`config.mk`:
```
export PLATFORM = asap7
export DESIGN_NAME = clock_period_meter
export DESIGN_NICKNAME = d
export VERILOG_FILES = /design/src/rtl/clock_period_meter.sv
export SDC_FILE = /design/constraint.sdc
export NUM_CORES = 1
export LEC_CHECK = 0
export BUFFER_PORTS_ARGS = -buffer_cell BUFx2_ASAP7_75t_R
export CAP_MARGIN = 40
export CORE_MARGIN = 1.2
export CORE_UTILIZATION = 50
export CORNER = WC
export CTS_CLUSTER_SIZE = 10
export DETAILED_ROUTE_END_ITERATION = 8
export PLACE_DENSITY = 0.7
export SLEW_MARGIN = 0
export SYNTH_ARGS = -nofsm -noshare
export SYNTH_HDL_FRONTEND = slang
export SYNTH_SLANG_ARGS = --single-unit
```
`constraint.sdc`:
```
# times in ps, capacitances in fF
create_clock -name clk_in -period 868 [get_ports clk_in]
set_input_delay 173.6 -clock clk_in [delete_from_list [all_inputs] [get_ports clk_in]]
set_output_delay 173.6 -clock clk_in [all_outputs]
set_load 10 [all_outputs]
```
`src/rtl/clock_period_meter.sv`:
```
// Measures the averaged period of a slow asynchronous square wave in clk_in cycles.
// Latency: valid pulses one cycle after the rising edge that completes a 2^AVG_LOG2 average; no backpressure.
module clock_period_meter #(
  parameter int unsigned SYNC_STAGES = 2,
  parameter int unsigned AVG_LOG2    = 2,
  parameter logic [31:0] TIMEOUT     = 32'd100_000_000
) (
  input  logic        clk_in,
  input  logic        reset_n,
  input  logic        enable,
  input  logic        sig_in,
  output logic [31:0] period_out,
  output logic [31:0] divider_out,
  output logic        valid,
  output logic        locked,
  output logic        timeout
);

  localparam int unsigned ACC_W     = 32 + AVG_LOG2;
  localparam logic [4:0]  LAST_SAMP = 5'((1 << AVG_LOG2) - 1);

  typedef enum logic [1:0] {ST_IDLE, ST_ARM, ST_MEASURE, ST_TIMEOUT} state_e;

  state_e                 state_q, state_d;
  logic [SYNC_STAGES-1:0] sync_q, sync_d;
  logic                   prev_q, prev_d;
  logic [31:0]            cnt_q, cnt_d;
  logic [ACC_W-1:0]       acc_q, acc_d;
  logic [4:0]             nsamp_q, nsamp_d;
  logic [31:0]            period_q, period_d;
  logic [31:0]            divider_q, divider_d;
  logic                   valid_q, valid_d;
  logic                   locked_q, locked_d;
  logic                   timeout_q, timeout_d;

  logic                   rise_det;
  logic [31:0]            sample;
  logic [ACC_W-1:0]       sum;

  always_comb begin
    sync_d    = {sync_q[SYNC_STAGES-2:0], sig_in};
    prev_d    = sync_q[SYNC_STAGES-1];
    rise_det  = sync_q[SYNC_STAGES-1] & ~prev_q;
    sample    = cnt_q + 32'd1;
    sum       = acc_q + ACC_W'(sample);

    state_d   = state_q;
    cnt_d     = cnt_q;
    acc_d     = acc_q;
    nsamp_d   = nsamp_q;
    period_d  = period_q;
    divider_d = divider_q;
    valid_d   = 1'b0;
    locked_d  = locked_q;
    timeout_d = timeout_q;

    // Disable overrides any edge or completion in the same cycle; results hold.
    if (!enable) begin
      state_d   = ST_IDLE;
      cnt_d     = '0;
      acc_d     = '0;
      nsamp_d   = '0;
      locked_d  = 1'b0;
      timeout_d = 1'b0;
    end else begin
      unique case (state_q)
        ST_IDLE: state_d = ST_ARM;
        ST_ARM: begin
          if (rise_det) begin
            cnt_d   = '0;
            state_d = ST_MEASURE;
          end
        end
        ST_MEASURE: begin
          if (rise_det) begin
            cnt_d = '0;
            if (nsamp_q == LAST_SAMP) begin
              period_d  = 32'(sum >> AVG_LOG2);
              divider_d = 32'(sum >> (AVG_LOG2 + 1));
              valid_d   = 1'b1;
              locked_d  = 1'b1;
              acc_d     = '0;
              nsamp_d   = '0;
            end else begin
              acc_d   = sum;
              nsamp_d = nsamp_q + 5'd1;
            end
          end else if (cnt_q == TIMEOUT - 32'd1) begin
            state_d   = ST_TIMEOUT;
            cnt_d     = '0;
            acc_d     = '0;
            nsamp_d   = '0;
            period_d  = '0;
            divider_d = '0;
            locked_d  = 1'b0;
            timeout_d = 1'b1;
          end else begin
            cnt_d = cnt_q + 32'd1;
          end
        end
        ST_TIMEOUT: begin
          if (rise_det) begin
            cnt_d     = '0;
            timeout_d = 1'b0;
            state_d   = ST_MEASURE;
          end
        end
        default: state_d = ST_IDLE;
      endcase
    end
  end

  always_ff @(posedge clk_in or negedge reset_n) begin
    if (!reset_n) begin
      state_q   <= ST_IDLE;
      sync_q    <= '0;
      prev_q    <= 1'b0;
      cnt_q     <= '0;
      acc_q     <= '0;
      nsamp_q   <= '0;
      period_q  <= '0;
      divider_q <= '0;
      valid_q   <= 1'b0;
      locked_q  <= 1'b0;
      timeout_q <= 1'b0;
    end else begin
      state_q   <= state_d;
      sync_q    <= sync_d;
      prev_q    <= prev_d;
      cnt_q     <= cnt_d;
      acc_q     <= acc_d;
      nsamp_q   <= nsamp_d;
      period_q  <= period_d;
      divider_q <= divider_d;
      valid_q   <= valid_d;
      locked_q  <= locked_d;
      timeout_q <= timeout_d;
    end
  end

  assign period_out  = period_q;
  assign divider_out = divider_q;
  assign valid       = valid_q;
  assign locked      = locked_q;
  assign timeout     = timeout_q;

endmodule

```
`asap7_excerpts/config.mk`:
```
# Some lines of asap7/config.mk
# The design's config.mk overrides what is set with ?=.
export DONT_USE_CELLS          = *x1p*_ASAP7* *xp*_ASAP7*
export DONT_USE_CELLS          += SDF* ICG*
export PLACE_DENSITY ?= 0.60
export MIN_ROUTING_LAYER       ?= M2
export MIN_CLK_ROUTING_LAYER   ?= M4
export MAX_ROUTING_LAYER       ?= M7
```
`asap7_excerpts/tech.lef`:
```
# Some lines of asap7/lef/asap7_tech_1x_201209.lef
LAYER M2
  TYPE ROUTING ;
  DIRECTION HORIZONTAL ;
  WIDTH 0.018 ;
  PITCH 0.045 0.036 ;
END M2
LAYER M3
  TYPE ROUTING ;
  DIRECTION VERTICAL ;
  PITCH 0.036 ;
  WIDTH 0.018 ;
END M3
LAYER M4
  TYPE ROUTING ;
  DIRECTION HORIZONTAL ;
  PITCH 0.048 ;
  WIDTH 0.024 ;
END M4
LAYER M5
  TYPE ROUTING ;
  DIRECTION VERTICAL ;
  PITCH 0.048 ;
  WIDTH 0.024 ;
END M5
LAYER M6
  TYPE ROUTING ;
  DIRECTION HORIZONTAL ;
  PITCH 0.064 ;
  WIDTH 0.032 ;
END M6
LAYER M7
  TYPE ROUTING ;
  DIRECTION VERTICAL ;
  PITCH 0.064 ;
  WIDTH 0.032 ;
  TYPE ROUTING ;
  DIRECTION VERTICAL ;
END M7
# Some lines of asap7/lef/asap7sc7p5t_28_R_1x_220121a.lef
SITE asap7sc7p5t
  CLASS CORE ;
  SIZE 0.054 BY 0.270 ;
END asap7sc7p5t
```
`asap7_excerpts/setRC.tcl`:
```
# Some lines of asap7/setRC.tcl
# Resistance in kohm and capacitance in fF, per um of wire. Final timing uses extracted values instead.
set_layer_rc -layer M2 -resistance 4.62311E-02 -capacitance 1.84542E-01
set_layer_rc -layer M3 -resistance 3.63251E-02 -capacitance 1.53955E-01
set_layer_rc -layer M4 -resistance 2.03083E-02 -capacitance 1.89434E-01
set_layer_rc -layer M5 -resistance 1.93005E-02 -capacitance 1.71593E-01
set_layer_rc -layer M6 -resistance 1.18619E-02 -capacitance 1.76146E-01
set_layer_rc -layer M7 -resistance 1.25311E-02 -capacitance 1.47030E-01
set_wire_rc -signal -resistance 3.23151E-02 -capacitance 1.73323E-01
set_wire_rc -clock -resistance 5.13971E-02 -capacitance 1.44549E-01
```
`asap7_excerpts/cells.lib`:
```
/* Parts of the Liberty data used for synthesis and timing (excerpt, values as in the source).
   Cells: for some kinds of gate, the type with the most total area after synthesis of run 1. It
   also covers part of the worst setup path after layout of run 1. Some of that path's arcs have
   their delay table, with only the index points near the path's slews and loads. Further tables are
   examples, with their first few index points only. Units and nominal conditions, the same in each
   file, are given once. Other cells, attributes and tables are omitted. */
/* asap7/lib/NLDM/asap7sc7p5t_AO_RVT_SS_nldm_211120.lib.gz */
library (asap7sc7p5t_AO_RVT_SS_nldm_211120) {
  delay_model : table_lookup;
  capacitive_load_unit (1,ff);
  leakage_power_unit : "1pW";
  time_unit : "1ps";
  voltage_unit : "1V";
  nom_temperature : 100;
  nom_voltage : 0.63;
  operating_conditions (PVT_0P63V_100C) {
    process : 1;
    temperature : 100;
    voltage : 0.63;
  }
  lu_table_template (delay_template_7x7_x1) {
    variable_1 : input_net_transition;
    variable_2 : total_output_net_capacitance;
  }
  cell (AOI211x1_ASAP7_75t_R) {
    area : 0.17496;
    pin (Y) {
      direction : output;
      function : "(!A1 * !B * !C) + (!A2 * !B * !C)";
      max_capacitance : 46.08;
      timing () {
        related_pin : "A2";
        timing_sense : negative_unate;
        timing_type : combinational;
        cell_fall (delay_template_7x7_x1) {
          index_1 ("40, 80, 160");
          index_2 ("2.88, 5.76");
          values ( \
            "51.6994, 76.8489", \
            "65.8534, 91.2087", \
            "88.9804, 119.217" \
          );
        }
      }
    }
    pin (A1) {
      direction : input;
      capacitance : 0.760731;
      rise_capacitance : 0.758134;
      fall_capacitance : 0.760731;
    }
    pin (A2) {
      direction : input;
      capacitance : 0.842862;
      rise_capacitance : 0.833361;
      fall_capacitance : 0.842862;
    }
    pin (B) {
      direction : input;
      capacitance : 0.820116;
      rise_capacitance : 0.811382;
      fall_capacitance : 0.820116;
    }
    pin (C) {
      direction : input;
      capacitance : 0.904409;
      rise_capacitance : 0.904409;
      fall_capacitance : 0.901558;
    }
  }
}
/* asap7/lib/NLDM/asap7sc7p5t_INVBUF_RVT_SS_nldm_220122.lib.gz */
library (asap7sc7p5t_INVBUF_RVT_SS_nldm_211120) {
  cell (BUFx2_ASAP7_75t_R) {
    area : 0.0729;
    leakage_power () {
      value : 1885.9;
    }
    pin (Y) {
      direction : output;
      function : "A";
      max_capacitance : 92.16;
    }
    pin (A) {
      direction : input;
      capacitance : 0.5065;
      rise_capacitance : 0.5065;
      fall_capacitance : 0.506375;
    }
  }
}
/* asap7/lib/NLDM/asap7sc7p5t_OA_RVT_SS_nldm_211120.lib.gz */
library (asap7sc7p5t_OA_RVT_SS_nldm_211120) {
  lu_table_template (delay_template_7x7_x1) {
    variable_1 : input_net_transition;
    variable_2 : total_output_net_capacitance;
  }
  cell (OAI21x1_ASAP7_75t_R) {
    area : 0.11664;
    pin (Y) {
      direction : output;
      function : "(!A1 * !A2) + (!B)";
      max_capacitance : 46.08;
      timing () {
        related_pin : "A2";
        timing_sense : negative_unate;
        timing_type : combinational;
        cell_rise (delay_template_7x7_x1) {
          index_1 ("10, 20");
          index_2 ("1.44, 2.88, 5.76");
          values ( \
            "20.9956, 30.1969, 48.4706", \
            "23.5581, 32.7193, 51.0865" \
          );
        }
      }
    }
    pin (A1) {
      direction : input;
      capacitance : 1.02824;
      rise_capacitance : 1.02824;
      fall_capacitance : 1.01848;
    }
    pin (A2) {
      direction : input;
      capacitance : 0.874367;
      rise_capacitance : 0.874367;
      fall_capacitance : 0.872499;
    }
    pin (B) {
      direction : input;
      capacitance : 1.16756;
      rise_capacitance : 1.16664;
      fall_capacitance : 1.16756;
    }
  }
  cell (OAI22x1_ASAP7_75t_R) {
    area : 0.1458;
    leakage_power () {
      value : 2409.13;
    }
    pin (Y) {
      direction : output;
      function : "(!A1 * !A2) + (!B1 * !B2)";
      max_capacitance : 46.08;
    }
    pin (A1) {
      direction : input;
      capacitance : 0.986373;
      rise_capacitance : 0.978498;
      fall_capacitance : 0.986373;
    }
    pin (A2) {
      direction : input;
      capacitance : 1.12479;
      rise_capacitance : 1.12479;
      fall_capacitance : 1.12278;
    }
    pin (B1) {
      direction : input;
      capacitance : 0.900174;
      rise_capacitance : 0.900174;
      fall_capacitance : 0.897666;
    }
    pin (B2) {
      direction : input;
      capacitance : 1.03847;
      rise_capacitance : 1.03847;
      fall_capacitance : 1.02743;
    }
  }
}
/* asap7/lib/NLDM/asap7sc7p5t_SEQ_RVT_SS_nldm_220123.lib */
library (asap7sc7p5t_SEQ_RVT_SS_nldm_220123) {
  lu_table_template (delay_template_7x7) {
    variable_1 : input_net_transition;
    variable_2 : total_output_net_capacitance;
  }
  power_lut_template (passive_power_template_7x1) {
    variable_1 : input_transition_time;
  }
  cell (DFFASRHQNx1_ASAP7_75t_R) {
    area : 0.37908;
    leakage_power () {
      value : 4004.39;
    }
    pin (QN) {
      direction : output;
      function : "IQN";
      max_capacitance : 46.08;
      timing () {
        related_pin : "CLK";
        timing_sense : non_unate;
        timing_type : rising_edge;
        cell_fall (delay_template_7x7) {
          index_1 ("40, 80");
          index_2 ("2.88, 5.76");
          values ( \
            "116.347, 136.878", \
            "127.4, 147.952" \
          );
        }
      }
    }
    pin (CLK) {
      direction : input;
      capacitance : 0.433982;
      rise_capacitance : 0.433982;
      fall_capacitance : 0.433396;
      internal_power () {
        when : "(!D * !RESETN * !SETN * !QN)";
        rise_power (passive_power_template_7x1) {
          index_1 ("5, 10");
          values ( \
            "0.212268, 0.210696" \
          );
        }
      }
    }
    pin (D) {
      direction : input;
      capacitance : 0.527811;
      rise_capacitance : 0.527811;
      fall_capacitance : 0.521693;
    }
    pin (RESETN) {
      direction : input;
      capacitance : 0.704025;
      rise_capacitance : 0.704025;
      fall_capacitance : 0.701066;
    }
    pin (SETN) {
      direction : input;
      capacitance : 1.02641;
      rise_capacitance : 1.02641;
      fall_capacitance : 1.0259;
    }
    ff (IQN,IQNN) {
      clear : "!SETN";
      clocked_on : "CLK";
      next_state : "!D";
      preset : "!RESETN";
    }
  }
}
/* asap7/lib/NLDM/asap7sc7p5t_SIMPLE_RVT_SS_nldm_211120.lib.gz */
library (asap7sc7p5t_SIMPLE_RVT_SS_nldm_211120) {
  lu_table_template (delay_template_7x7_x1) {
    variable_1 : input_net_transition;
    variable_2 : total_output_net_capacitance;
  }
  power_lut_template (power_template_7x7_x1) {
    variable_1 : input_transition_time;
    variable_2 : total_output_net_capacitance;
  }
  cell (NOR2x1_ASAP7_75t_R) {
    area : 0.08748;
    pin (Y) {
      direction : output;
      function : "(!A * !B)";
      max_capacitance : 46.08;
      timing () {
        related_pin : "B";
        timing_sense : negative_unate;
        timing_type : combinational;
        cell_rise (delay_template_7x7_x1) {
          index_1 ("40, 80, 160");
          index_2 ("1.44, 2.88");
          values ( \
            "26.8619, 36.9603", \
            "33.7926, 47.462", \
            "42.3245, 60.5409" \
          );
        }
      }
    }
    pin (A) {
      direction : input;
      capacitance : 0.940205;
      rise_capacitance : 0.913092;
      fall_capacitance : 0.940205;
    }
    pin (B) {
      direction : input;
      capacitance : 0.955654;
      rise_capacitance : 0.955654;
      fall_capacitance : 0.953931;
    }
  }
  cell (OR3x1_ASAP7_75t_R) {
    area : 0.08748;
    pin (Y) {
      direction : output;
      function : "(A) + (B) + (C)";
      max_capacitance : 46.08;
      timing () {
        related_pin : "C";
        timing_sense : positive_unate;
        timing_type : combinational;
        cell_fall (delay_template_7x7_x1) {
          index_1 ("10, 20, 40");
          index_2 ("1.44, 2.88");
          values ( \
            "49.8127, 58.8612", \
            "51.8108, 60.8392", \
            "55.4759, 64.4735" \
          );
        }
      }
    }
    pin (A) {
      direction : input;
      capacitance : 0.549179;
      rise_capacitance : 0.549179;
      fall_capacitance : 0.548439;
    }
    pin (B) {
      direction : input;
      capacitance : 0.510903;
      rise_capacitance : 0.504309;
      fall_capacitance : 0.510903;
    }
    pin (C) {
      direction : input;
      capacitance : 0.511424;
      rise_capacitance : 0.50249;
      fall_capacitance : 0.511424;
    }
  }
  cell (XNOR2x2_ASAP7_75t_R) {
    area : 0.16038;
    leakage_power () {
      value : 3279.96;
    }
    pin (Y) {
      direction : output;
      function : "(A * B) + (!A * !B)";
      max_capacitance : 92.16;
      internal_power () {
        related_pin : "B";
        when : "!A";
        rise_power (power_template_7x7_x1) {
          index_1 ("5, 10, 20");
          index_2 ("1.44, 2.88");
          values ( \
            "0.379542, 0.384957", \
            "0.376069, 0.38137", \
            "0.372643, 0.377975" \
          );
        }
      }
    }
    pin (A) {
      direction : input;
      capacitance : 0.902191;
      rise_capacitance : 0.901377;
      fall_capacitance : 0.902191;
    }
    pin (B) {
      direction : input;
      capacitance : 0.858791;
      rise_capacitance : 0.858791;
      fall_capacitance : 0.773648;
    }
  }
}
```
### After elaboration in Yosys (flattened, before gate mapping)

Cells that the tools add are included.

| cells by class | value |
|---|---|
| $lt $le $gt $ge | 0 |
| multipliers | 0 |
| divide/modulo/power cells | 0 |
| multiplexer cells | 39 |
| $add $sub $neg | 3 |
| reduce and logical (&&, ||, !) cells | 9 |
| shift-type cells | 0 |
| bitwise logic cells | 2 |
| equality and inequality tests | 15 |

Operators by type and width:

| kind | number |
|---|---|
| $mux W32 | 9 |
| $mux W34 | 5 |
| $pmux W32 S2 | 1 |
| $add A34 B32 Y34 | 1 |
| $add A32 B1 Y32 const B | 1 |
| $eq A32 B27 Y1 const B | 1 |
| $mux W5 | 5 |
| $mux W1 | 13 |
| $ne A3 B2 Y1 const B | 3 |
| $ne A3 B3 Y1 const B | 3 |
| $mux W2 | 4 |
| $reduce_and A4 Y1 | 2 |
| $ne A3 B1 Y1 const B | 2 |
| $pmux W2 S3 | 1 |
| $reduce_and A3 Y1 | 2 |
| $add A5 B1 Y5 const B | 1 |
| $eq A5 B2 Y1 const B | 1 |
| $eq A2 B2 Y1 const B | 2 |
| $ne A2 B1 Y1 const B | 2 |
| $reduce_and A2 Y1 | 2 |
| $eq A2 B1 Y1 const B | 1 |
| $logic_not A2 Y1 | 1 |
| $pmux W1 S2 | 1 |
| $reduce_bool A2 Y1 | 1 |
| 3 further kinds | 3 |

| word-level totals | value |
|---|---|
| RAM bits | 0 |
| register bits after elaboration | 143 |
| memories kept | 0 |
| ROM bits | 0 |
| output and inout bits | 67 |
| bits in latches | 0 |
| word-level logic and storage cells | 79 |
| bits of input ports | 4 |

### Longest topological paths before layout

Gate-level depths: netlist of run 1.

| depth | value |
|---|---|
| depth in word-level cells | 6 |
| mapped depth | 17 |
| mapped depth without buffers | 12 |

### Least setup slack after synthesis of run 1

Ideal clock, no wire load.

| timing path | value |
|---|---|
| kind | register to register |
| start | reg cnt_q[6] |
| end | reg divider_q[30] (netlist: divider_out[30]) |
| arrival | 783.5 ps |
| path buffers | 2 |
| data required time | 825.9 ps |
| slack | 42.3 ps |
| stages on the path, launching flop included | 15 |
| library setup time | 42.1 ps |
| clock period less this slack | 825.7 ps |
| cells stage by stage | DFFASRHQNx1 BUFx6f OR4x1 BUFx6f OR3x1 OR3x1 NAND2x1 XNOR2x2 OR4x1 OR2x2 OAI21x1 AOI211x1 NOR2x1 XNOR2x2 OAI22x1 |

| on the way | value |
|---|---|
| word-level cells in the longest chain between the ends | 4 |
| elaborated cells on any way between the ends | 7 |
| classes of those cells | 2 x add/sub; 1 x eq/ne; 2 x mux; 2 x reduce/logical |

Ends and longest elaborated chain:

| element | RTL line | RTL |
|---|---|---|
| start, declared | 27 | `logic [31:0] cnt_q, cnt_d;` |
| start signal, assigned | 130 | `cnt_q <= cnt_d;` |
| $add A32 B1 Y32 | 44 | `sample = cnt_q + 32'd1;` |
| $add A34 B32 Y34 | 45 | `sum = acc_q + ACC_W'(sample);` |
| $mux W32 | 77 | `if (nsamp_q == LAST_SAMP) begin` |
| $mux W32 | 75 | `if (rise_det) begin` |
| end signal, assigned | 134 | `divider_q <= divider_d;` |
| end, declared | 31 | `logic [31:0] divider_q, divider_d;` |

Several ways; a longest one is shown, not always the timed one. The select of a mux whose other input is x is not followed.
A chain may end at the register's enable or synchronous reset.

### Final worst setup path of run 1

| timing path | value |
|---|---|
| start | reg cnt_q[12] |
| end | reg divider_q[30] (netlist: divider_out[30]) |

The elaborated chain is that of the path after synthesis.

### Cells and area after synthesis of run 1, for the excerpt's cell types

Instances and area:

| cell | number | area of all instances (um2) |
|---|---|---|
| DFFASRHQNx1 | 111 | 42.078 |
| XNOR2x2 | 62 | 9.944 |
| OAI22x1 | 62 | 9.040 |
| BUFx2 | 90 | 6.561 |
| OR3x1 | 49 | 4.287 |
| NOR2x1 | 45 | 3.937 |
| OAI21x1 | 22 | 2.566 |
| AOI211x1 | 5 | 0.875 |
| other types (32) | 541 | 51.147 |
| all cells | 987 | 130.433 |

### Worst setup path after layout of run 1, arc by arc

Loads are pin plus wire capacitance. Wire resistance can move a delay away from a plain table lookup.

| start of the path | value |
|---|---|
| kind | register to register |
| clock arrival at the launching flip-flop | 103.8 ps |

Arcs:

| cell | timing arc | edges | input wire delay (ps) | input transition (ps) | output load (fF) | arc delay (ps) |
|---|---|---|---|---|---|---|
| DFFASRHQNx1 | CLK->QN | rise->fall | 0.0 | 54.3 | 3.24 | 122.7 |
| OR4x1 | C->Y | fall->fall | 0.4 | 64.4 | 4.21 | 90.2 |
| OR3x1 | B->Y | fall->fall | 0.3 | 59.8 | 7.43 | 91.5 |
| OA31x2 | A2->Y | fall->fall | 2.0 | 88.9 | 0.78 | 49.4 |
| OR4x1 | C->Y | fall->fall | 0.1 | 16.9 | 1.21 | 62.4 |
| OR3x1 | C->Y | fall->fall | 0.1 | 27.5 | 1.84 | 55.7 |
| OR4x1 | A->Y | fall->fall | 0.2 | 30.6 | 1.08 | 58.1 |
| OR2x2 | A->Y | fall->fall | 0.1 | 26.0 | 0.94 | 39.1 |
| OAI21x1 | A2->Y | fall->rise | 0.1 | 14.9 | 3.16 | 32.9 |
| AOI211x1 | A2->Y | rise->fall | 0.8 | 57.9 | 3.60 | 64.1 |
| NOR2x1 | B->Y | fall->rise | 0.7 | 88.5 | 2.62 | 46.2 |
| XNOR2x2 | B->Y | rise->fall | 0.3 | 61.5 | 0.93 | 63.5 |
| OAI22x1 | B1->Y | fall->rise | 0.0 | 16.1 | 0.56 | 19.4 |

| end of the path | value |
|---|---|
| arrival | 903.8 ps |
| data required time | 942.0 ps |
| slack | 38.2 ps |

==> results of run 1 <==
[power by group through the flow]
stage	logic, mW	registers [mW]	clock network [mW]
2_1_floorplan	0.0110	0.0792	0
3_3_place_gp	0.0140	0.0795	0
3_5_place_dp	0.0141	0.0795	0
4_1_cts	0.0141	0.0769	0.0744
5_1_grt	0.0151	0.0770	0.0777
6_report	0.0142	0.0769	0.0736
[cell usage in the layout (no fill, tap or decap), drive strengths merged, types with 45 or more instances in the layout]
cell       count
TIEHI        111
OAI22         62
OR3           49
INV          104
XNOR2         64
OA21          55
AO21          75
NOR2          45
BUF          125
DFFASRHQN    111
[through the flow]
step | util [%] | worst slack (ps) | area, µm² | total power [mW]
5_1_grt | 55.3 | 16.3 | 142 | 0.170
6_report | 55.3 | 38.2 | 142 | 0.165
4_1_cts | 55.3 | 40.8 | 142 | 0.165
3_5_place_dp | 54.3 | 48.9 | 139 | 0.0936
2_1_floorplan | - | 42.3 | 135 | 0.0902
3_3_place_gp | 54.3 | 53.7 | 139 | 0.0935
[synth_stat cells (all sizes together), types with 4 or more instances]
cell and number:
AND2 44, AND3 21, AND4 10, AO21 75, AO22 4, AO221 4
AO32 17, AOI21 11, AOI211 5, BUF 105, DFFASRHQN 111, INV 102
MAJ 18, NAND2 36, NAND3 5, NOR2 45, NOR3 9, OA21 55
OA211 13, OA31 7, OAI21 22, OAI22 62, OR2 28, OR3 49
OR4 34, XNOR2 64, XOR2 15
[worst register-to-register path: stages (launching register included)]
cell and delay [ps]:
DFFASRHQNx1 123, OR4x1 91, OR3x1 92, OA31x2 51, OR4x1 63, OR3x1 56
OR4x1 58, OR2x2 39, OAI21x1 33, AOI211x1 65, NOR2x1 47, XNOR2x2 64
OAI22x1 19
[area by class of cell]
cell class / count / area [µm²] / area share [%]
clock buffer: 10 / 1.12 / 0.792
clock inverter: 6 / 1.57 / 1.11
inverter: 102 / 4.46 / 3.15
multi-input combinational: 667 / 75.7 / 53.4
sequential: 111 / 42.1 / 29.7
tap: 118 / 3.44 / 2.43
tie: 112 / 4.90 / 3.46
timing repair buffer: 115 / 8.50 / 6.00
[worst paths after layout]
check,endpoint,slack [ps],cells after the start
min reg2reg,sync_q[1]$_DFF_PN0_,67,1
min,sync_q[0]$_DFF_PN0_,54,1
max in group asynchronous,cnt_q[15]$_DFFE_PN0P_,557,2
max,divider_out[30]$_DFFE_PN0P_,38,12
max reg2reg,divider_out[30]$_DFFE_PN0P_,38,12
min in group asynchronous,period_out[15]$_DFFE_PN0P_,99,1
[registers in the layout (all words and copies together), names as in the netlist]
register	count
divider_out	1
sync_q	2
locked	1
prev_q	1
acc_q	34
cnt_q	32
timeout	1
period_out	31
valid	1
nsamp_q	5
state_q	2
[routing by layer]
| metal | global-route usage (%) | vias up |
|---|---|---|
| M7 | 0 | - |
| M6 | 0 | 0 |
| M5 | 1.60 | 0 |
| M4 | 1.95 | 59 |
| M3 | 19.4 | 521 |
| M2 | 23.9 | 5353 |
| M1 | - | 3533 |
[cells by family (layout without fill, tap and decap cells)]
| group | after synthesis | in the layout | synth area share [%] |
|---|---|---|---|
| XOR/XNOR | 79 | 79 | 9.74 |
| flip-flops | 111 | 111 | 32.3 |
| buffers and inverters | 207 | 233 | 9.64 |
| AND/OR/NAND/NOR | 286 | 286 | 20.6 |
| AO/OA/AOI/OAI | 284 | 284 | 25.9 |
| other | 2 | 112 | 0.0671 |
| adder cells (fa/ha/maj) | 18 | 18 | 1.81 |
==> flow_summary.ini, run 1 <==
[run_status]
status = complete, no violations

[pwr]
power.share.combinational_pct = 8.6
p_switching_mw = 0.0598
leakage_nw = 1670
vdd_ir_drop_max_v = 0.000765
p_int_mw = 0.103
p_seq_share_pct = 46.7
swShare_pct = 36.3
power_density_nw_per_um2 = 1160
clkPwrFrac_pct = 44.7

[critical_path]
reg2reg_from = cnt_q[12]$_DFFE_PN0P_
path_cells = OR4x1 > OR3x1 > OA31x2 > OR4x1 > OR3x1 > OR4x1 > OR2x2 > OAI21x1 > AOI211x1 > NOR2x1 > XNOR2x2 > OAI22x1
crit_path_start_kind = flop
worst-setup-path-type = flop to flop
crit_buf_inv = 0
end_kind = flop
cpMaxStageDelayCell = DFFASRHQNx1
required_ps = 942
crit_arrival_ps = 904
crit_path_frequent_cell = OR4x1
critPathLaunch = cnt_q[12]$_DFFE_PN0P_
critPathTopFamily = simple AND/OR/NAND/NOR gates
cp_max_fo = 7
cpPeakStageDelay_ps = 123

[min_path]
min_from = sig_in
hold_path_class = primary input to flop

[finish]
finalNetCount = 1122
layout-drive-gt1-share_pct = 33.8
synthToLayoutAreaGrowth_pct = 8.70
antenna_cells = 0
num-fill-cells = 1460
fin_cells = 1241

[clock_tree]
clock_latency_ps = 108
cts_htree_levels = 3
cts_root_buf = BUFx4
cts_buffers = 9
cts_tree = built
ctsResizeCount = 0
clk_pin_slew_worst_paths_ps = 61
ctsHoldBuffers = 0
cts_setup_buffers = 0
cts_sinks = 111
cts_buffer_depth = 2

[sta]
relSlewSlack_pct = 25.3
hold_slack_ps = 53.8
max_freq_mhz = 1210
finalMaxSlewViolations = 0
rsz0062_at_grt = no
worstMarginPinSlew_ps = 239
min_period_over_period_pct = 95.6
clock_skew_ps = 12.7
fin_crit_ps = 830
setup_viol_count_final = 0
setup-tns-final_ps = 0
hold_violations = 0

[synthesis]
ys.flop_type = DFFASRHQNx1
synthTopCellsByArea = DFFASRHQNx1, XNOR2x2, OAI22x1
async_reset_ff_share_pct = 100
avgSynthCellArea_um2 = 0.132
yosysTopAreaCell = DFFASRHQNx1
yosysWarnings = 1
synth_top_area_share_pct = 32.3
syn-instance-count = 987
yosysSeqAreaShare_pct = 32.3
synth_cell_types = 40
netlist_area_um2 = 130
ys_seq_elements = 111

[drt]
drt-m2-wl_um = 1080
drtAntennaViolNets = 0
via_per_inst = 7.63
first_pass_iters = 5
vias = 9466
drc = 0
drt-total-wl_um = 2780
routedWlPerCell_um = 2.24
highest_layer = M5
routed-wl-m4_um = 268
drt_iter0_drc = 171
wl_m3_um = 1380

[floorplanning]
start_util_pct = 50.9
pin_count = 71
die_area_um2 = 344
dieWidth_um = 18.6
die_y_um = 18.6
core_um2 = 256
rows = 59

[place]
portBuffers = 69
dpl.hpwl_um = 2130
dpl.cell_count = 1225
gp_congestion = 0.573

[flow_run]
maxCapViolCount = 0

[grt]
grt_pass1_vias = 8384
grt_pass1_wl_um = 4310
track_usage_pct = 9.63
grt-ovfl-total = 0
grt_start_max_net_pins = 71
Note: power is estimated with default switching activity, not from simulation.
==> run 2, diff against run 1 <==
==> constraint.sdc (replaced) <==
# times in ps, capacitances in fF
create_clock -name clk_in -period 868 [get_ports clk_in]
set_input_delay 86.8 -clock clk_in [delete_from_list [all_inputs] [get_ports clk_in]]
set_output_delay 86.8 -clock clk_in [all_outputs]
set_load 10 [all_outputs]
==> flow_summary.ini, run 2 (synthesis gave the netlist of run 1 again) <==
[run_status]
status = complete, no violations

[floorplanning]
pin_count = 71
dieWidth_um = 18.6
rows = 59
die_y_um = 18.6
core_um2 = 256
start_util_pct = 50.9
die_area_um2 = 344

[flow_run]
maxCapViolCount = 0

[sta]
finalMaxSlewViolations = 0
min_period_over_period_pct = 96.4
hold_slack_ps = 19.2
setup-tns-final_ps = 0
max_freq_mhz = 1200
worstMarginPinSlew_ps = 223
rsz0062_at_grt = no
clock_skew_ps = 10.8
fin_crit_ps = 837
hold_violations = 0
relSlewSlack_pct = 30.3
setup_viol_count_final = 0

[grt]
grt-ovfl-total = 0
grt_pass1_wl_um = 4240
grt_start_max_net_pins = 65
track_usage_pct = 9.44
grt_pass1_vias = 8294

[drt]
via_per_inst = 7.59
drtAntennaViolNets = 0
routed-wl-m4_um = 260
routedWlPerCell_um = 2.20
first_pass_iters = 4
vias = 9429
drt-total-wl_um = 2730
wl_m3_um = 1360
drt-m2-wl_um = 1060
drt_iter0_drc = 211
drc = 0

[place]
post_dp_cell_area_um2 = 139
dpl.hpwl_um = 2110
gp_congestion = 0.576
portBuffers = 69

[clock_tree]
ctsHoldBuffers = 3
ctsResizeCount = 0
clock_latency_ps = 104
clk_pin_slew_worst_paths_ps = 52
cts_buffer_depth = 2
cts_setup_buffers = 0
cts_sinks = 111
cts_htree_levels = 3
cts_buffers = 9
cts_root_buf = BUFx4
cts_tree = built

[pwr]
power.share.combinational_pct = 9.0
vdd_ir_drop_max_v = 0.000628
p_switching_mw = 0.0556
leakage_nw = 1660
p_total_mw = 0.159
swShare_pct = 34.9
clkPwrFrac_pct = 42.8
p_int_mw = 0.102
p_seq_share_pct = 48.3
power_density_nw_per_um2 = 1130

[critical_path]
required_ps = 938
worst-setup-path-type = flop to flop
crit_path_start_kind = flop
crit_arrival_ps = 907
end_kind = flop
ff2ff_setup_slack_ps = 31
cp_max_fo = 11
reg2reg_to = divider_out[30]$_DFFE_PN0P_
r2r_cells = 13
reg2reg_from = cnt_q[2]$_DFFE_PN0P_

[finish]
synthToLayoutAreaGrowth_pct = 8.39
register_area_um2 = 42.1
multi_input_area_um2 = 75.7
final_util_pct = 55.2
finalNetCount = 1123
top_register = acc_q
layout-drive-gt1-share_pct = 33.9
num-fill-cells = 1447
antenna_cells = 0
layout_common_cells = DFFASRHQNx1, TIEHIx1, BUFx2, INVx1, AO21x1
fin_area_um2 = 141
largest_reg_flops = 34

[min_path]
hold_path_class = primary input to async pin
==> run 2: power groups by stage <==
| stage | registers, mW | logic (mW) | clock network (mW) |
|---|---|---|---|
| finish | 0.0769 | 0.0143 | 0.0681 |
| floorplan | 0.0792 | 0.0110 | 0 |
| CTS | 0.0769 | 0.0142 | 0.0690 |
| detailed placement | 0.0795 | 0.0140 | 0 |
| global placement | 0.0795 | 0.0139 | 0 |
| global route | 0.0769 | 0.0152 | 0.0727 |
==> run 2: critical path, cell delays in order (launching register included) <==
cell and delay [ps]:
DFFASRHQNx1 103, OR4x1 76, BUFx2 60, NOR2x1 39, BUFx2 54, AND3x1 67, XNOR2x2 67, XNOR2x2 51
AND3x1 49, AND4x1 53, AOI211x1 52, NOR2x1 46, XNOR2x2 63, OAI22x1 20
==> run 2: per-layer routing <==
metal / part of all wire, % / track usage (%) / vias up
M1: - / - / 3536
M7: 0 / 0 / -
M4: 9.5 / 1.86 / 52
M6: 0 / 0 / 0
M2: 39 / 23.2 / 5331
M5: 1.7 / 1.54 / 0
M3: 50 / 19.4 / 510
==> run 2: final cells by class <==
type / count / share of cell area [%]
Tap cell: 118 / 2.43
Timing Repair Buffer: 116 / 6.07
Tie cell: 112 / 3.46
Inverter: 102 / 3.16
Clock inverter: 6 / 0.773
Sequential cell: 111 / 29.8
Multi-Input combinational cell: 667 / 53.5
Clock buffer: 10 / 0.794
==> run 2: worst max path at each step <==
stage                                     start  cells after the start                           to
after CTS                  cnt_q[2]$_DFFE_PN0P_                     13  divider_out[30]$_DFFE_PN0P_
after global placement    cnt_q[12]$_DFFE_PN0P_                     12  divider_out[30]$_DFFE_PN0P_
after detailed placement   cnt_q[2]$_DFFE_PN0P_                     13  divider_out[30]$_DFFE_PN0P_
final                      cnt_q[2]$_DFFE_PN0P_                     13  divider_out[30]$_DFFE_PN0P_
after floorplan            cnt_q[6]$_DFFE_PN0P_                     14  divider_out[30]$_DFFE_PN0P_
after global routing       cnt_q[2]$_DFFE_PN0P_                     14  divider_out[30]$_DFFE_PN0P_
==> run 2: stage by stage <==
stage / cells / setup WS (ps)
6_report: 1242 / 31.5
5_1_grt: 1242 / 4.67
4_1_cts: 1242 / 36.0
3_5_place_dp: 1223 / 43.5
3_3_place_gp: 1223 / 50.7
2_1_floorplan: 1097 / 42.3
==> run 3, diff against run 2 <==
--- a/config.mk
+++ b/config.mk
@@ -5,14 +5,14 @@
 export SDC_FILE = /design/constraint.sdc
 export NUM_CORES = 1
 export LEC_CHECK = 0
+export ABC_AREA = 0
 export BUFFER_PORTS_ARGS = -buffer_cell BUFx2_ASAP7_75t_R
 export CAP_MARGIN = 40
 export CORE_MARGIN = 1.2
-export CORE_UTILIZATION = 50
+export CORE_UTILIZATION = 40
 export CORNER = WC
 export CTS_CLUSTER_SIZE = 10
 export DETAILED_ROUTE_END_ITERATION = 8
-export PLACE_DENSITY = 0.7
 export SLEW_MARGIN = 0
 export SYNTH_ARGS = -nofsm -noshare
 export SYNTH_HDL_FRONTEND = slang
==> flow_summary.ini, run 3 (synthesis gave the netlist of run 1 again) <==
[finish]
layout_common_cells = DFFASRHQNx1, TIEHIx1, BUFx2, INVx1, AO21x1
antenna_cells = 0
num-fill-cells = 1679
multi_input_area_um2 = 75.7
register_area_um2 = 42.1
fin_cells = 1255
synthToLayoutAreaGrowth_pct = 8.73
layout-drive-gt1-share_pct = 33.8
top_register = acc_q
largest_reg_flops = 34
finalNetCount = 1122

[sta]
hold_violations = 0
hold_slack_ps = 5.69
layout_setup_ws_ps = 34.7
setup-tns-final_ps = 0
setup_viol_count_final = 0
finalMaxSlewViolations = 0
clock_skew_ps = 9.83
min_period_over_period_pct = 96.0
relSlewSlack_pct = 21.3
max_freq_mhz = 1200
worstMarginPinSlew_ps = 252
fin_crit_ps = 833
rsz0062_at_grt = no

[clock_tree]
cts_buffers = 9
cts_root_buf = BUFx4
clk_pin_slew_worst_paths_ps = 53
cts_buffer_depth = 2
cts_tree = built
clock_latency_ps = 107
cts_htree_levels = 3
cts_sinks = 111

[grt]
grt_util_m3_pct = 17.0
grt_util_m4_pct = 1.74
busiest_layer = M2
track_usage_pct = 8.44
grt_pass1_vias = 8406
gr-usage-m2_pct = 20.4
grt_pass1_wl_um = 4470
grt_start_max_net_pins = 66
grt-ovfl-total = 0

[critical_path]
cp_max_fo = 9
path_cells = OR4x1 > OR3x1 > OR3x1 > NAND2x1 > XNOR2x2 > OR4x1 > OR2x2 > OAI21x1 > AOI211x1 > NOR2x1 > XNOR2x2 > OAI22x1
required_ps = 940
critPathLaunch = cnt_q[6]$_DFFE_PN0P_
worst-setup-path-type = flop to flop
ff2ff_setup_slack_ps = 35
end_kind = flop
reg2reg_to = divider_out[30]$_DFFE_PN0P_
r2r_cells = 12
crit_arrival_ps = 906
crit_path_start_kind = flop
cpMaxStageDelayCell = DFFASRHQNx1
cpPeakStageDelay_ps = 102
reg2reg_from = cnt_q[6]$_DFFE_PN0P_

[drt]
first_pass_iters = 4
drt_iter0_drc = 249
vias = 9512
drt-total-wl_um = 2900
drc = 0
routedWlPerCell_um = 2.31
drtAntennaViolNets = 0
via_per_inst = 7.58

[pwr]
vdd_ir_drop_max_v = 0.000741
power_density_nw_per_um2 = 1150
p_total_mw = 0.163
leakage_nw = 1670

[floorplanning]
start_util_pct = 40.7
dieWidth_um = 20.5
core_um2 = 320
die_area_um2 = 418
rows = 66
die_y_um = 20.5
pin_count = 71

[place]
dpl.hpwl_um = 2210
dpl.cell_count = 1237
pre_cts_ws_ps = 30.8
portBuffers = 69
gp_congestion = 0.568

[run_status]
status = complete, no violations

[flow_run]
maxCapViolCount = 0

[min_path]
hold_path_class = primary input to async pin
[run 3: cell count changes in the layout (fill, tap and decap cells not counted)]
cell,before,now
BUFx10,1,2
CKINVDCx10,1,0
INVx5,2,0
BUFx2,111,110
CKINVDCx8,0,1
INVx3,1,0
INVx6,0,2
BUFx5,2,1
BUFx3,3,4
[run 3: critical path, delay by kind of cell, from the launching register on]
kind / cells / cell delay [ps]
DFF: 1 / 102
AOI/OAI and AO/OA: 3 / 110
and+or+nand+nor: 7 / 445
xor gates and xnor gates: 2 / 139
[run 3: worst max path at each step]
stage	to	slack (ps)	cells past startpoint
5_1_grt	divider_out[30]$_DFFE_PN0P_	7	13
4_1_cts	divider_out[30]$_DFFE_PN0P_	21	13
3_5_place_dp	divider_out[30]$_DFFE_PN0P_	31	13
3_3_place_gp	divider_out[30]$_DFFE_PN0P_	39	13
6_report	divider_out[30]$_DFFE_PN0P_	35	12
2_1_floorplan	divider_out[30]$_DFFE_PN0P_	42	14
[run 3: stage by stage]
| stage | utilization (%) | cell area, µm² |
|---|---|---|
| 6_report | 44.3 | 142 |
| 3_3_place_gp | 43.5 | 139 |
| 2_1_floorplan | - | 135 |
| 3_5_place_dp | 43.5 | 139 |
| 4_1_cts | 44.3 | 142 |
| 5_1_grt | 44.3 | 142 |
[run 3: repair_timing]
item,4_1_cts,5_1_grt
resized for setup,0,1
setup buffers,0,0
endpoints found under the setup margin,0,1
endpoints found under the hold margin,1,0
hold buffers,2,0
[run 3: power by group]
group,switching [mW],internal (mW)
Sequential,0.000642,0.0760
Combinational,0.0103,0.00267
Clock,0.0455,0.0265
[run 3: final cells by class]
cell class / instances / share of cell area, %
clock buffer: 11 / 0.936
clock inverter: 5 / 0.720
inverter: 102 / 3.15
multi-input combinational: 667 / 53.4
sequential: 111 / 29.7
tap: 132 / 2.71
tie: 112 / 3.45
timing repair buffer: 115 / 5.98
[run 3: layer usage]
| layer | routed length (µm) | part of all wire, % |
|---|---|---|
| M2 | 1150 | 40 |
| M7 | 0 | 0 |
| M5 | 65 | 2.2 |
| M6 | 0 | 0 |
| M4 | 247 | 8.5 |
| M3 | 1440 | 50 |
